[src/rtl/count_arbiter_pkg.sv]
// Shared types and helpers for the round-robin counter arbiter.
package count_arbiter_pkg;

  localparam int DEF_WIDTH = 8;
  localparam int DEF_NREQ  = 4;

  typedef enum logic [1:0] {
    ST_IDLE = 2'd0,
    ST_RUN  = 2'd1,
    ST_DONE = 2'd2
  } arb_state_t;

  // Callers narrow the result to their requester count (up to 32).
  function automatic logic [31:0] onehot(input int idx);
    return 32'd1 << idx;
  endfunction

endpackage

[src/rtl/count_arbiter_rr_pick.sv]
// Combinational round-robin search: first set request above the last owner, wrapping.
module rr_pick
  import count_arbiter_pkg::*;
#(
  parameter int NREQ = DEF_NREQ,
  parameter int IW   = (NREQ > 1) ? $clog2(NREQ) : 1
) (
  input  logic [NREQ-1:0] i_req,
  input  logic [IW-1:0]   i_last,
  output logic [IW-1:0]   o_winner,
  output logic            o_any
);

  always_comb begin
    logic [IW-1:0] w_cand;
    o_any    = 1'b0;
    o_winner = '0;
    w_cand   = '0;
    // Offset 1 is the highest priority, offset NREQ is the previous owner itself.
    for (int i = 1; i <= NREQ; i++) begin
      w_cand = IW'((int'(i_last) + i) % NREQ);
      if (!o_any && i_req[w_cand]) begin
        o_any    = 1'b1;
        o_winner = w_cand;
      end
    end
  end

endmodule

[src/rtl/count_arbiter.sv]
// Round-robin sequencer granting one shared up-counter to NREQ requesters.
//
// state   | meaning
// IDLE    | no owner; arbitrate pending requests
// RUN     | counter owned by r_winner, counting up to r_tgt
// DONE    | run reached its length; done pulse, grant still held
module count_arbiter
  import count_arbiter_pkg::*;
#(
  parameter int NREQ  = DEF_NREQ,
  parameter int WIDTH = DEF_WIDTH
) (
  input  logic                  clk,
  input  logic                  reset,
  input  logic [NREQ-1:0]       req,
  input  logic [NREQ*WIDTH-1:0] len,
  output logic [NREQ-1:0]       grant,
  output logic [WIDTH-1:0]      count,
  output logic                  done,
  output logic                  aborted,
  output logic                  busy
);

  localparam int IW = (NREQ > 1) ? $clog2(NREQ) : 1;

  arb_state_t        r_state;
  logic [NREQ-1:0]   r_grant;
  logic [WIDTH-1:0]  r_count;
  logic [WIDTH-1:0]  r_tgt;
  logic [IW-1:0]     r_last;
  logic [IW-1:0]     r_winner;
  logic              r_done;
  logic              r_aborted;

  logic [IW-1:0]     w_pick;
  logic              w_any;
  logic [WIDTH-1:0]  w_len;
  logic [WIDTH-1:0]  w_count_inc;

  rr_pick #(
    .NREQ (NREQ),
    .IW   (IW)
  ) u_pick (
    .i_req    (req),
    .i_last   (r_last),
    .o_winner (w_pick),
    .o_any    (w_any)
  );

  assign w_len       = len[int'(w_pick)*WIDTH +: WIDTH];
  assign w_count_inc = r_count + WIDTH'(1);

  always_ff @(posedge clk or posedge reset) begin
    if (reset) begin
      r_state   <= ST_IDLE;
      r_grant   <= '0;
      r_count   <= '0;
      r_tgt     <= '0;
      r_last    <= IW'(NREQ-1);
      r_winner  <= '0;
      r_done    <= 1'b0;
      r_aborted <= 1'b0;
    end else begin
      r_done    <= 1'b0;
      r_aborted <= 1'b0;
      case (r_state)
        ST_IDLE: begin
          if (w_any) begin
            r_winner <= w_pick;
            r_tgt    <= w_len;
            r_grant  <= NREQ'(onehot(int'(w_pick)));
            r_count  <= '0;
            if (w_len == '0) begin
              r_state <= ST_DONE;
              r_done  <= 1'b1;
            end else begin
              r_state <= ST_RUN;
            end
          end
        end
        ST_RUN: begin
          // A dropped request cancels the run; the counter freezes where it was.
          if (!req[r_winner]) begin
            r_state   <= ST_IDLE;
            r_grant   <= '0;
            r_aborted <= 1'b1;
            r_last    <= r_winner;
          end else begin
            r_count <= w_count_inc;
            if (w_count_inc == r_tgt) begin
              r_state <= ST_DONE;
              r_done  <= 1'b1;
            end
          end
        end
        ST_DONE: begin
          r_state <= ST_IDLE;
          r_grant <= '0;
          r_last  <= r_winner;
        end
        default: begin
          r_state <= ST_IDLE;
          r_grant <= '0;
        end
      endcase
    end
  end

  assign grant   = r_grant;
  assign count   = r_count;
  assign done    = r_done;
  assign aborted = r_aborted;
  assign busy    = (r_state != ST_IDLE);

endmodule

[config.mk]
export PLATFORM = asap7
export DESIGN_NAME = count_arbiter
export DESIGN_NICKNAME = d
export VERILOG_FILES = /design/src/rtl/count_arbiter_pkg.sv /design/src/rtl/count_arbiter_rr_pick.sv /design/src/rtl/count_arbiter.sv
export SDC_FILE = /design/constraint.sdc
export NUM_CORES = 1
export LEC_CHECK = 0
export BUFFER_PORTS_ARGS = -buffer_cell BUFx2_ASAP7_75t_R
export CORE_MARGIN = 0.5
export CORE_UTILIZATION = 45
export CORNER = TC
export DETAILED_ROUTE_END_ITERATION = 8
export GPL_ROUTABILITY_DRIVEN = 0
export PLACE_DENSITY = 0.7
export SETUP_SLACK_MARGIN = 20.0
export SYNTH_ARGS = -nofsm -noshare
export SYNTH_HDL_FRONTEND = slang
export SYNTH_SLANG_ARGS = --single-unit
[constraint.sdc]
# times in ps, capacitances in fF
create_clock -name clk -period 380 [get_ports clk]
set_input_delay 57 -clock clk [delete_from_list [all_inputs] [get_ports clk]]
set_output_delay 57 -clock clk [all_outputs]
set_load 1 [all_outputs]
* Word level (Yosys, flattened, before mapping)
Cells that the tools add are included.
Storage, ports and cells: register bits 28, latch bits 0, bits in writable memories 0, memory bits (read-only) 0, bits of input ports 38, output and inout bits 15, word-level logic and storage cells 81, memories kept 0
Operators by class: add/sub/neg operators 5, multiply operators 0, div/mod/pow operators 0, order comparisons 5, eq/ne operators 7, shift operators 2, mux-type cells 38, bitwise logic cells 0, reduce and logical (&&, ||, !) cells 16
Operator list (number):
- variable part select 32 x 6 -> 8 bit | 1
- two-way mux 2 bit | 9
- two-way mux 8 bit | 2
- one-hot mux 8 bit (2 select lines) | 1
- less-than comparator 2 x 3 -> 1 bit, second input constant | 5
- two-way mux 1 bit | 15
- binary-select mux 1 bit (select 2 bit) | 5
- adder 8 x 1 -> 8 bit, second input constant | 1
- == test 8 bit | 1
- zero test 8 bit | 1
- two-way mux 4 bit | 2
- one-hot mux 2 bit (2 select lines) | 2
- one-hot mux 4 bit (2 select lines) | 1
- AND reduction 2 bit | 4
- nonzero test 2 bit | 3
- adder 2 x 1 -> 2 bit, second input constant | 2
- adder 2 bit, second input constant | 2
- != test 2 bit, second input constant | 2
- << shifter 1 x 2 -> 4 bit, first input constant | 1
- logical AND 1 bit | 3
- zero test 1 bit | 3
- != test 3 bit, second input constant | 1
- AND reduction 3 bit | 1
- == test 2 x 1 -> 1 bit, second input constant | 1
- other kinds (4) | 4

* Longest topological paths before layout
Gate-level depths: netlist of run 1.
depth in word-level cells 18, mapped depth 8, mapped depth without buffers 7

* Hierarchy
From an unflattened synthesis of run 1, not the netlist that was laid out.
Second synthesis, totals: cell total of the unflattened synthesis 239, area, all modules 30.064 um^2
By module, submodules not included:
- count_arbiter | instances 1, cells each 223, area an instance 28.766 um^2
- rr_pick | instances 1, cells each 16, area an instance 1.298 um^2

* Least setup slack after synthesis of run 1
Ideal clock, no wire load.
kind register -> register, start register r_count[1] (netlist: count[1]), end register r_done (netlist: done), setup time 27.3 ps, data arrival time 329.4 ps, slack 23.3 ps, cell stages (with the launch flop) 8, buffers on the path 0, period minus slack after synthesis 356.7 ps, cell sequence DFFASRHQNx1 OR4x1 OR3x1 NAND2x1 XNOR2x2 OR4x1 OR3x1 OAI22x1
Between the ends: longest elaborated chain between the ends 5
RTL lines:
- start, declared | line count_arbiter.sv:28 | logic [WIDTH-1:0] r_count;
- start signal, assigned | line count_arbiter.sv:89 | r_count <= w_count_inc;
- adder 8 x 1 -> 8 bit | line count_arbiter.sv:51 | assign w_count_inc = r_count + WIDTH'(1);
- == test 8 bit | line count_arbiter.sv:90 | if (w_count_inc == r_tgt) begin
- two-way mux 1 bit | line count_arbiter.sv:90
- two-way mux 1 bit | line count_arbiter.sv:83 | if (!req[r_winner]) begin
- one-hot mux 1 bit (2 select lines) | line count_arbiter.sv:66 | case (r_state)
- end signal, assigned | line count_arbiter.sv:64 | r_done <= 1'b0;
- end signal, assigned | line count_arbiter.sv:75 | r_done <= 1'b1;
- end signal, assigned | line count_arbiter.sv:92 | r_done <= 1'b1;
- end, declared | line count_arbiter.sv:32 | logic r_done;
Every way passes these cells. A chain may end at the register's enable or synchronous reset.

* Final worst setup path of run 1
start register r_last[0], end register r_state[1]
Between the ends: longest elaborated chain between the ends 18, elaborated cells on any way between the ends 33, those cells by class 4 x add/sub; 1 x eq/ne; 1 x shift; 19 x mux; 8 x reduce/logical
RTL lines:
- start, declared | line count_arbiter.sv:30 | logic [IW-1:0] r_last;
- start signal, assigned | line count_arbiter.sv:59 | r_last <= IW'(NREQ-1);
- start signal, assigned | line count_arbiter.sv:87 | r_last <= r_winner;
- start signal, assigned | line count_arbiter.sv:99 | r_last <= r_winner;
- adder 2 x 1 -> 2 bit | line count_arbiter_rr_pick.sv:21 | w_cand = IW'((int'(i_last) + i) % NREQ);
- binary-select mux 1 bit (select 2 bit) | line count_arbiter_rr_pick.sv:22 | if (!o_any && i_req[w_cand]) begin
- two-way mux 1 bit (not written as such) | line count_arbiter_rr_pick.sv:22
- two-way mux 1 bit | line count_arbiter_rr_pick.sv:22
- zero test 1 bit | line count_arbiter_rr_pick.sv:22
- logical AND 1 bit | line count_arbiter_rr_pick.sv:22
- two-way mux 1 bit | line count_arbiter_rr_pick.sv:22
- zero test 1 bit | line count_arbiter_rr_pick.sv:22
- (+2 left out)
- zero test 1 bit | line count_arbiter_rr_pick.sv:22
- logical AND 1 bit | line count_arbiter_rr_pick.sv:22
- two-way mux 2 bit | line count_arbiter_rr_pick.sv:22
- variable part select 32 x 6 -> 8 bit | line count_arbiter.sv:50 | assign w_len = len[int'(w_pick)*WIDTH +: WIDTH];
- zero test 8 bit | line count_arbiter.sv:73 | if (w_len == '0) begin
- two-way mux 2 bit | line count_arbiter.sv:73
- two-way mux 2 bit | line count_arbiter.sv:68 | if (w_any) begin
- one-hot mux 2 bit (2 select lines) | line count_arbiter.sv:66
- end signal, assigned | line count_arbiter.sv:74 | r_state <= ST_DONE;
- end signal, assigned | line count_arbiter.sv:77 | r_state <= ST_RUN;
- end signal, assigned | line count_arbiter.sv:84 | r_state <= ST_IDLE;
- end, declared | line count_arbiter.sv:26 | arb_state_t r_state;
Parallel ways exist; a longest one is shown, timed or not. The select of a mux whose other input is x is not followed.

==> impl_metrics.ini, run 1 <==
[yosys]
netlist_area_sq_um = 28.3
async_flop_share_pct = 100
synth_comb_area_leader = compound AO/OA/AOI/OAI gates
synth-adder-area-share_pct = 0
avgSynthCellArea_sq_um = 0.135
synth_seq_cells = 28
synth_xor_area_share_pct = 5.66
ys_types = 35
synth_compound_area_share_pct = 29.2
yosys-top-cells-count = DFFASRHQNx1 (28), INVx1 (27), AO21x1 (20), AND2x2 (18)
ys.flop_type = DFFASRHQNx1
synthTopCellsByArea = DFFASRHQNx1 (37%), AO21x1 (6.2%), AND2x2 (5.6%)
synth_top_area_share_pct = 37.5
synth-seq-area-share_pct = 37.5
synthSimpleGateAreaFrac_pct = 19.6
netlist_instances = 210
ys_warn_count = 1
synth_most_common_cell = DFFASRHQNx1
synth_top_area_cell = DFFASRHQNx1

[finish]
area_growth_pct = 24.6
antenna_cells = 0
nets = 332
drive_gt1_share_pct = 40.6
final_cell_area_sq_um = 35.3

[sta]
fin_worst_hold_slack_ps = 11.3
fmax_mhz = 2830
max_slew_margin_pct = 66.6
layout_min_cycle_time_ps = 353
skew_ps = 6.45
fin_crit_sh_pct = 93.0
drv_slew = 0
hold_viol = 0
rsz0062_at_grt = false
fin_tns_setup_ps = 0
worstMarginPinSlew_ps = 107
setup_viol = 0

[route]
routedWlPerCell_um = 1.43
drc = 0
via_per_inst = 6.15
drtIter0Drc = 38
drt-pass1-iter-count = 4
wl_um = 502
antenna_left = 0
vias = 2160

[power]
p_switching_mw = 0.213
internal_power_mw = 0.298
p_seq_share_pct = 29.1
vdd_drop_max_v = 0.00277
p_per_area_nw_per_um2 = 14500
clkPwrFrac_pct = 8.2
cellLeakagePower_nw = 23.6
p_sw_share_pct = 41.7
pwr-share-comb_pct = 62.7

[worst_setup_path]
worst-path-buf-inv = 0
crit_end = r_state[1]
critPathLaunchType = flip-flop
end_kind = flip-flop
crit-reg2reg-capture = r_state[1]
cp.depth = 7
worstPathCellList = NAND2x1 -> OA211x2 -> OAI21x1 -> AO221x2 -> AO22x1 -> OR5x1 -> OAI22x1
path_delay_family = compound AO/OA/AOI/OAI gates
crit_arrival_ps = 390
path_max_fanout = 18
worstRegToRegCells = 7
rrSetupSlack_ps = 27
r2r_start = r_last[0]
cpPeakStageDelay_ps = 83
startpoint = r_last[0]
slowest_stage = DFFASRHQNx1
critPathKind = flip-flop to flip-flop
crit_required_ps = 417

[floorplanning]
die_h_um = 8.93
core_sq_um = 61.7
die_w_um = 8.93
num_rows = 29
die-area_sq_um = 79.8
initial_core_util_pct = 45.9
io_pins = 53

[clock_tree]
cts.sinks = 28
clk_pin_slew_worst_paths_ps = 47
clock-root-buffer = BUFx2
htreeDepth = 1
cts_tree = done
clockBufferDepth = 2
clock_latency_ps = 52
numCtsBuffers = 3

[placement]
dpl_cell_area_sq_um = 34.6
place.port_buffers = 52
dp_hpwl_um = 422

[run]
maxCapViolCount = 0

[global_route]
grt_max_degree = 21
grt_pass1_wl_um = 815
overflow = 0
grt_pass1_vias = 1922
grt_use_total_pct = 7.93

[worst_hold_path]
hold_path.class = primary input to asynchronous set/reset pin

[status]
status = completed
==> final cells by class <==
type	instances	area (sq um)
multi-input combinational	142	15.4
inverter	31	1.43
timing repair buffer	60	4.49
sequential	28	10.6
clock buffer	4	0.394
tie	28	1.22
fill	363	26.5
tap	58	1.69
==> power by group through the flow <==
stage | clock [mW] | combinational (mW) | sequential, mW
6_report | 0.0419 | 0.321 | 0.149
5_1_grt | 0.0441 | 0.337 | 0.152
3_5_place_dp | 0 | 0.314 | 0.153
3_3_place_gp | 0 | 0.312 | 0.153
2_1_floorplan | 0 | 0.279 | 0.151
4_1_cts | 0.0423 | 0.314 | 0.150
==> flip-flops by register name, summed over array words and instances, names as in the netlist <==
| register | count |
|---|---|
| r_winner | 2 |
| r_tgt | 8 |
| aborted | 1 |
| count | 8 |
| done | 1 |
| grant | 4 |
| r_state | 2 |
| r_last | 2 |
==> worst min path at each step <==
stage	start	end	slack [ps]	cells after the start
after global routing	reset	r_winner[0]	12	2
after CTS	reset	r_winner[0]	12	2
final	reset	r_winner[1]	11	2
after global placement	grant[1]	grant[1]	58	1
after floorplan	grant[0]	grant[0]	55	1
after detailed placement	grant[3]	grant[3]	59	1
==> layout by cell type, fill, tap and decap left out <==
master | Yosys | layout
OR5x1 | 1 | 1
AO22x2 | 1 | 1
TIEHIx1 | 1 | 28
OA21x2 | 9 | 9
AO21x1 | 20 | 20
OR4x1 | 5 | 5
AND2x2 | 18 | 18
OAI22x1 | 6 | 6
XOR2x2 | 5 | 5
AO221x1 | 10 | 10
AOI21x1 | 1 | 1
AND3x1 | 10 | 10
DFFASRHQNx1 | 28 | 28
INVx3 | 1 | 1
OR3x1 | 5 | 5
BUFx2 | 3 | 55
OA211x2 | 3 | 3
OA22x2 | 2 | 2
OR2x2 | 4 | 4
INVx2 | 3 | 3
NAND2x1 | 10 | 10
AO221x2 | 2 | 2
XNOR2x2 | 5 | 5
AO22x1 | 4 | 4
AO222x2 | 1 | 1
BUFx8 | 0 | 1
BUFx3 | 2 | 8
AND4x1 | 1 | 1
AO21x2 | 1 | 1
NOR2x1 | 8 | 8
OAI21x1 | 8 | 8
AOI221x1 | 1 | 1
INVx1 | 27 | 27
AO32x1 | 1 | 1
==> layer usage <==
| layer | track usage [%] | part of all wire (%) | wire length, um |
|---|---|---|---|
| M5 | 2.08 | 2.8 | 14 |
| M2 | 19.5 | 41 | 206 |
| M7 | 0 | 0 | 0 |
| M3 | 15.2 | 47 | 237 |
| M6 | 0 | 0 | 0 |
| M4 | 2.05 | 8.8 | 44 |
==> per-stage QoR <==
stage / total power [mW] / utilization [%] / setup slack [ps] / cells
2_1_floorplan: 0.430 / - / 23.3 / 237
3_3_place_gp: 0.465 / 56.1 / 22.2 / 344
3_5_place_dp: 0.467 / 56.1 / 19.5 / 344
4_1_cts: 0.506 / 56.7 / 26.8 / 348
5_1_grt: 0.533 / 57.1 / 19.3 / 351
6_report: 0.512 / 57.1 / 26.7 / 351
==> cells by family (layout without fill, tap and decap cells) <==
group	count (synthesis)	in the layout
buf+inv	39	95
flops	28	28
compound gates	70	70
other cells	1	28
simple gates	62	62
xor+xnor	10	10
==> timing repair <==
action / CTS / global route
endpoints found under the setup margin: 0 / 2
setup buffers: 0 / 3
hold buffers: 0 / 0
gates resized for setup: 0 / 0
Note: power is estimated with default switching activity, not from simulation.
==> run 2: changes to the inputs <==
Settings changed: TNS_END_PERCENT set to 100.
Clock period 380 ps to 450 ps, I/O delays scaled along.
==> run 2 against run 1 <==
Against the previous run:
- critical path depth did not move
- non-clock buffer count fell by 7
- final cell count fell by 2.0%
- worst setup slack improved by 43 ps
- combinational power fell by 19%
- fmax fell by 7.1%
- power fell by 17%
- die area did not move
- core utilization fell by 0.99 points
- hold slack improved by 45 ps
- cell area fell by 1.7%
- clock skew fell by 0.56 ps
- critical endpoint unchanged
- highest routed layer unchanged
==> impl_metrics.ini, run 2 (synthesis gave the netlist of run 1 again) <==
[status]
status = completed

[placement]
dpl_cell_area_sq_um = 34.3
place.port_buffers = 52
dp_hpwl_um = 408

[clock_tree]
hold_buffers = 0
clockBufferDepth = 2
clk_pin_slew_worst_paths_ps = 46
cts_setup_buffers = 0
htreeDepth = 1
cts.sinks = 28
clock-root-buffer = BUFx2
cts_tree = done
clock_latency_ps = 52
numCtsBuffers = 3
cts_resized = 0

[route]
wl_um = 494
drtIter0Drc = 30
routedWlPerCell_um = 1.44
vias = 2091
antenna_left = 0
drt-pass1-iter-count = 4
via_per_inst = 6.08
drc = 0

[finish]
nets = 325
nFillCells = 356
seq_area_sq_um = 10.6
antenna_cells = 0
area_growth_pct = 22.4
layout_commonest_cell = BUFx2
final_cell_area_sq_um = 34.7
most-common-layout-cells = BUFx2 (55), DFFASRHQNx1 (28), TIEHIx1 (28)
multiInputGateArea_sq_um = 15.4
drive_gt1_share_pct = 39.2

[sta]
drv_slew = 0
rsz0062_at_grt = false
skew_ps = 5.89
fin_crit_sh_pct = 84.5
layout_min_cycle_time_ps = 380
hold_viol = 0
setup_viol = 0
max_slew_margin_pct = 26.4
worstMarginPinSlew_ps = 235
fin_tns_setup_ps = 0
fmax_mhz = 2630

[power]
cellLeakagePower_nw = 22.6
vdd_drop_max_v = 0.00220
p_per_area_nw_per_um2 = 12200

[worst_setup_path]
crit_required_ps = 482
cpPeakStageDelay_ps = 87
slowest_stage = DFFASRHQNx1
path_max_fanout = 7
critPathLaunchType = flip-flop
crit_arrival_ps = 412
worstPathCellList = OR4x1 -> OR3x1 -> NAND2x1 -> XNOR2x2 -> OR4x1 -> OR3x1 -> OAI22x1
end_kind = flip-flop
critPathKind = flip-flop to flip-flop

[global_route]
grt_pass1_vias = 1917
grt_max_degree = 29
grt_use_total_pct = 8.09
overflow = 0
grt_pass1_wl_um = 827

[worst_hold_path]
hold_path.class = flip-flop to flip-flop

[run]
maxCapViolCount = 0

[floorplanning]
core_sq_um = 61.7
die-area_sq_um = 79.8
io_pins = 53
die_h_um = 8.93
initial_core_util_pct = 45.9
die_w_um = 8.93
num_rows = 29
==> run 2: power by group <==
| group | internal, mW | switching, mW | leakage, nW |
|---|---|---|---|
| Combinational | 0.129 | 0.131 | 17.7 |
| Sequential | 0.102 | 0.0268 | 4.52 |
| Clock | 0.0144 | 0.0211 | 0.443 |
==> run 2: final timing paths <==
kind                            cells after the start  startpoint          to  slack (ps)
worst min register to register                      1    grant[1]    grant[1]          56
worst max register to register                      7    count[1]  r_state[1]          70
worst min-delay path                                1    grant[1]    grant[1]          56
max in group asynchronous                           2       reset   r_last[0]         293
worst max-delay path                                7    count[1]  r_state[1]          70
min in group asynchronous                           2       reset     aborted          66
==> run 2: per-layer routing <==
metal,share of wire (%),GRT usage (%),wire [um],vias to the layer above
M2,43,20.4,211,1093
M1,-,-,-,860
M6,0,0,0,0
M5,2.6,2.25,13,0
M3,47,15.8,233,118
M7,0,0,0,-
M4,7.3,1.21,36,20
==> run 2: area by class of cell <==
cell class / count / area share (%)
multi-input combinational: 142 / 44.5
sequential: 28 / 30.6
timing repair buffer: 53 / 11.2
tap: 58 / 4.88
inverter: 31 / 4.12
tie: 28 / 3.53
clock buffer: 4 / 1.14
==> run 2: worst max-delay path, delay by kind of cell (launching register included) <==
| family | cells | cell delay [ps] |
|---|---|---|
| AOI/OAI and AO/OA | 1 | 18 |
| DFF | 1 | 87 |
| and+or+nand+nor | 5 | 216 |
| xor gates and xnor gates | 1 | 38 |
==> run 2: stage by stage <==
step                power (mW)  setup WS [ps]  util (%)  cells  hold slack, ps
floorplan                0.363           93.3         -    237            55.2
global placement         0.390           78.7      55.5    340            58.6
detailed placement       0.391           76.9      55.5    340            58.4
CTS                      0.426           72.4      56.1    344            56.7
global route             0.442           61.4      56.1    344            58.0
finish                   0.424           69.8      56.1    344            56.5
==> run 3: changes to the inputs <==
Clock period 450 ps to 360 ps, I/O delays scaled along.
==> run 3 against run 2 <==
Against the previous run:
- sequential power up 21%
- combinational power up 35%
- clock power up 6.2%
- die area unchanged
- hold slack worse by 26 ps
- power up 29%
- critical path depth unchanged
- global-route usage up 0.28 points
- register-to-register slack worse by 50 ps
- sequential share of layout area down 0.94 points
- clock skew up 0.18 ps
- routed wire length up 5.7%
- largest power group unchanged
==> impl_metrics.ini, run 3 (synthesis gave the netlist of run 1 again) <==
[worst_setup_path]
end_kind = flip-flop
worstRegToRegCells = 7
worst-path-buf-inv = 1
critPathLaunchType = flip-flop
cpPeakStageDelay_ps = 80
path_max_fanout = 12
crit_arrival_ps = 373
path_delay_family = compound AO/OA/AOI/OAI gates
worstPathCellList = INVx3 -> OA211x2 -> OR2x6 -> AO221x2 -> AO22x1 -> OR5x1 -> OAI22x1
critPathKind = flip-flop to flip-flop
slowest_stage = DFFASRHQNx1
crit_required_ps = 392
cp.depth = 7

[clock_tree]
numCtsBuffers = 3
htreeDepth = 1
clock_latency_ps = 53
clockBufferDepth = 2
hold_buffers = 0
clk_pin_slew_worst_paths_ps = 48
cts.sinks = 28
clock-root-buffer = BUFx2
cts_tree = done

[sta]
fin_worst_hold_slack_ps = 30.3
worstMarginPinSlew_ps = 156
fmax_mhz = 2940
hold_viol = 0
max_slew_margin_pct = 51.3
rsz0062_at_grt = true
fin_crit_sh_pct = 94.6
skew_ps = 6.07
drv_slew = 0
setup_viol = 0
layout_min_cycle_time_ps = 340
fin_tns_setup_ps = 0

[route]
drt-pass1-iter-count = 3
drc = 0
vias = 2220
routedWlPerCell_um = 1.47
antenna_left = 0
wl_um = 522
drtIter0Drc = 62
via_per_inst = 6.24

[global_route]
grt_max_degree = 19
overflow = 0
grt_pass1_wl_um = 876
grt_use_total_pct = 8.38
grt_pass1_vias = 2009

[floorplanning]
core_sq_um = 61.7
initial_core_util_pct = 45.9
die_w_um = 8.93
io_pins = 53
num_rows = 29
die_h_um = 8.93
die-area_sq_um = 79.8

[finish]
area_growth_pct = 26.3
layout_commonest_cell = BUFx2
drive_gt1_share_pct = 41.9
seq_area_sq_um = 10.6
nFillCells = 365
multiInputGateArea_sq_um = 15.7
most-common-layout-cells = BUFx2 (55), DFFASRHQNx1 (28), TIEHIx1 (28)
antenna_cells = 0
nets = 337

[power]
internal_power_mw = 0.316
pwr-share-comb_pct = 64.5
clkPwrFrac_pct = 6.9
p_seq_share_pct = 28.6
cellLeakagePower_nw = 24.3
vdd_drop_max_v = 0.00305
p_per_area_nw_per_um2 = 15300
p_switching_mw = 0.230
p_sw_share_pct = 42.1

[status]
status = completed

[run]
maxCapViolCount = 0

[worst_hold_path]
hold_path.class = primary input to asynchronous set/reset pin

[placement]
place.port_buffers = 52
dp_hpwl_um = 428
==> run 3: per-stage QoR <==
stage | utilization (%) | cells | worst slack, ps | power [mW] | cell area, sq um
final | 57.9 | 356 | 19.6 | 0.546 | 35.8
after global routing | 57.9 | 356 | 14.8 | 0.568 | 35.8
after CTS | 57.9 | 356 | 21.2 | 0.546 | 35.7
after detailed placement | 56.6 | 348 | 14.0 | 0.498 | 35.0
after global placement | 56.6 | 348 | 17.3 | 0.495 | 35.0
after floorplan | - | 237 | 6.84 | 0.454 | 29.5
==> run 3: layer usage <==
metal	global-route usage, %	wire length (um)	share of wire [%]
M2	20.0	213	41
M3	16.7	245	47
M5	2.25	12	2.3
M7	0	0	0
M4	1.89	51	9.8
M6	0	0	0
==> run 3: worst reg2reg max path: stages (launching register included) <==
cell	delay, ps
DFFASRHQNx1	80
INVx3	16
OA211x2	47
OR2x6	35
AO221x2	37
AO22x1	27
OR5x1	60
OAI22x1	17
==> run 3: path summary, 6_finish.rpt <==
check	startpoint	end	slack [ps]
max in group asynchronous	reset	done	239
worst min register to register	grant[3]	grant[3]	56
worst min-delay path	reset	grant[1]	30
min in group clk	len[24]	r_tgt[0]	53
worst max register to register	r_last[1]	r_state[1]	20
worst max-delay path	r_last[1]	r_state[1]	20
==> run 3: power by group through the flow <==
| stage | Clock (mW) | Combinational [mW] | Sequential (mW) |
|---|---|---|---|
| finish | 0.0377 | 0.352 | 0.156 |
| global route | 0.0399 | 0.371 | 0.158 |
| floorplan | 0 | 0.295 | 0.159 |
| global placement | 0 | 0.336 | 0.159 |
| detailed placement | 0 | 0.338 | 0.160 |
| CTS | 0.0381 | 0.352 | 0.156 |
==> run 3: what timing repair did <==
| action | 4_1_cts | 5_1_grt |
|---|---|---|
| setup buffers | 3 | 0 |
| endpoints found under the hold margin | 0 | 0 |
| gates resized for setup | 1 | 2 |
| endpoints found under the setup margin | 3 | 3 |
| cloned | 1 | 0 |
| pin swaps | 1 | 3 |
==> run 3: area by class of cell <==
class,count,area share (%)
clock inverter,1,0.204
timing repair buffer,64,13.5
inverter,31,4.00
multi-input combinational,143,43.8
clock buffer,3,0.612
tap,58,4.73
tie,28,3.43
sequential,28,29.7
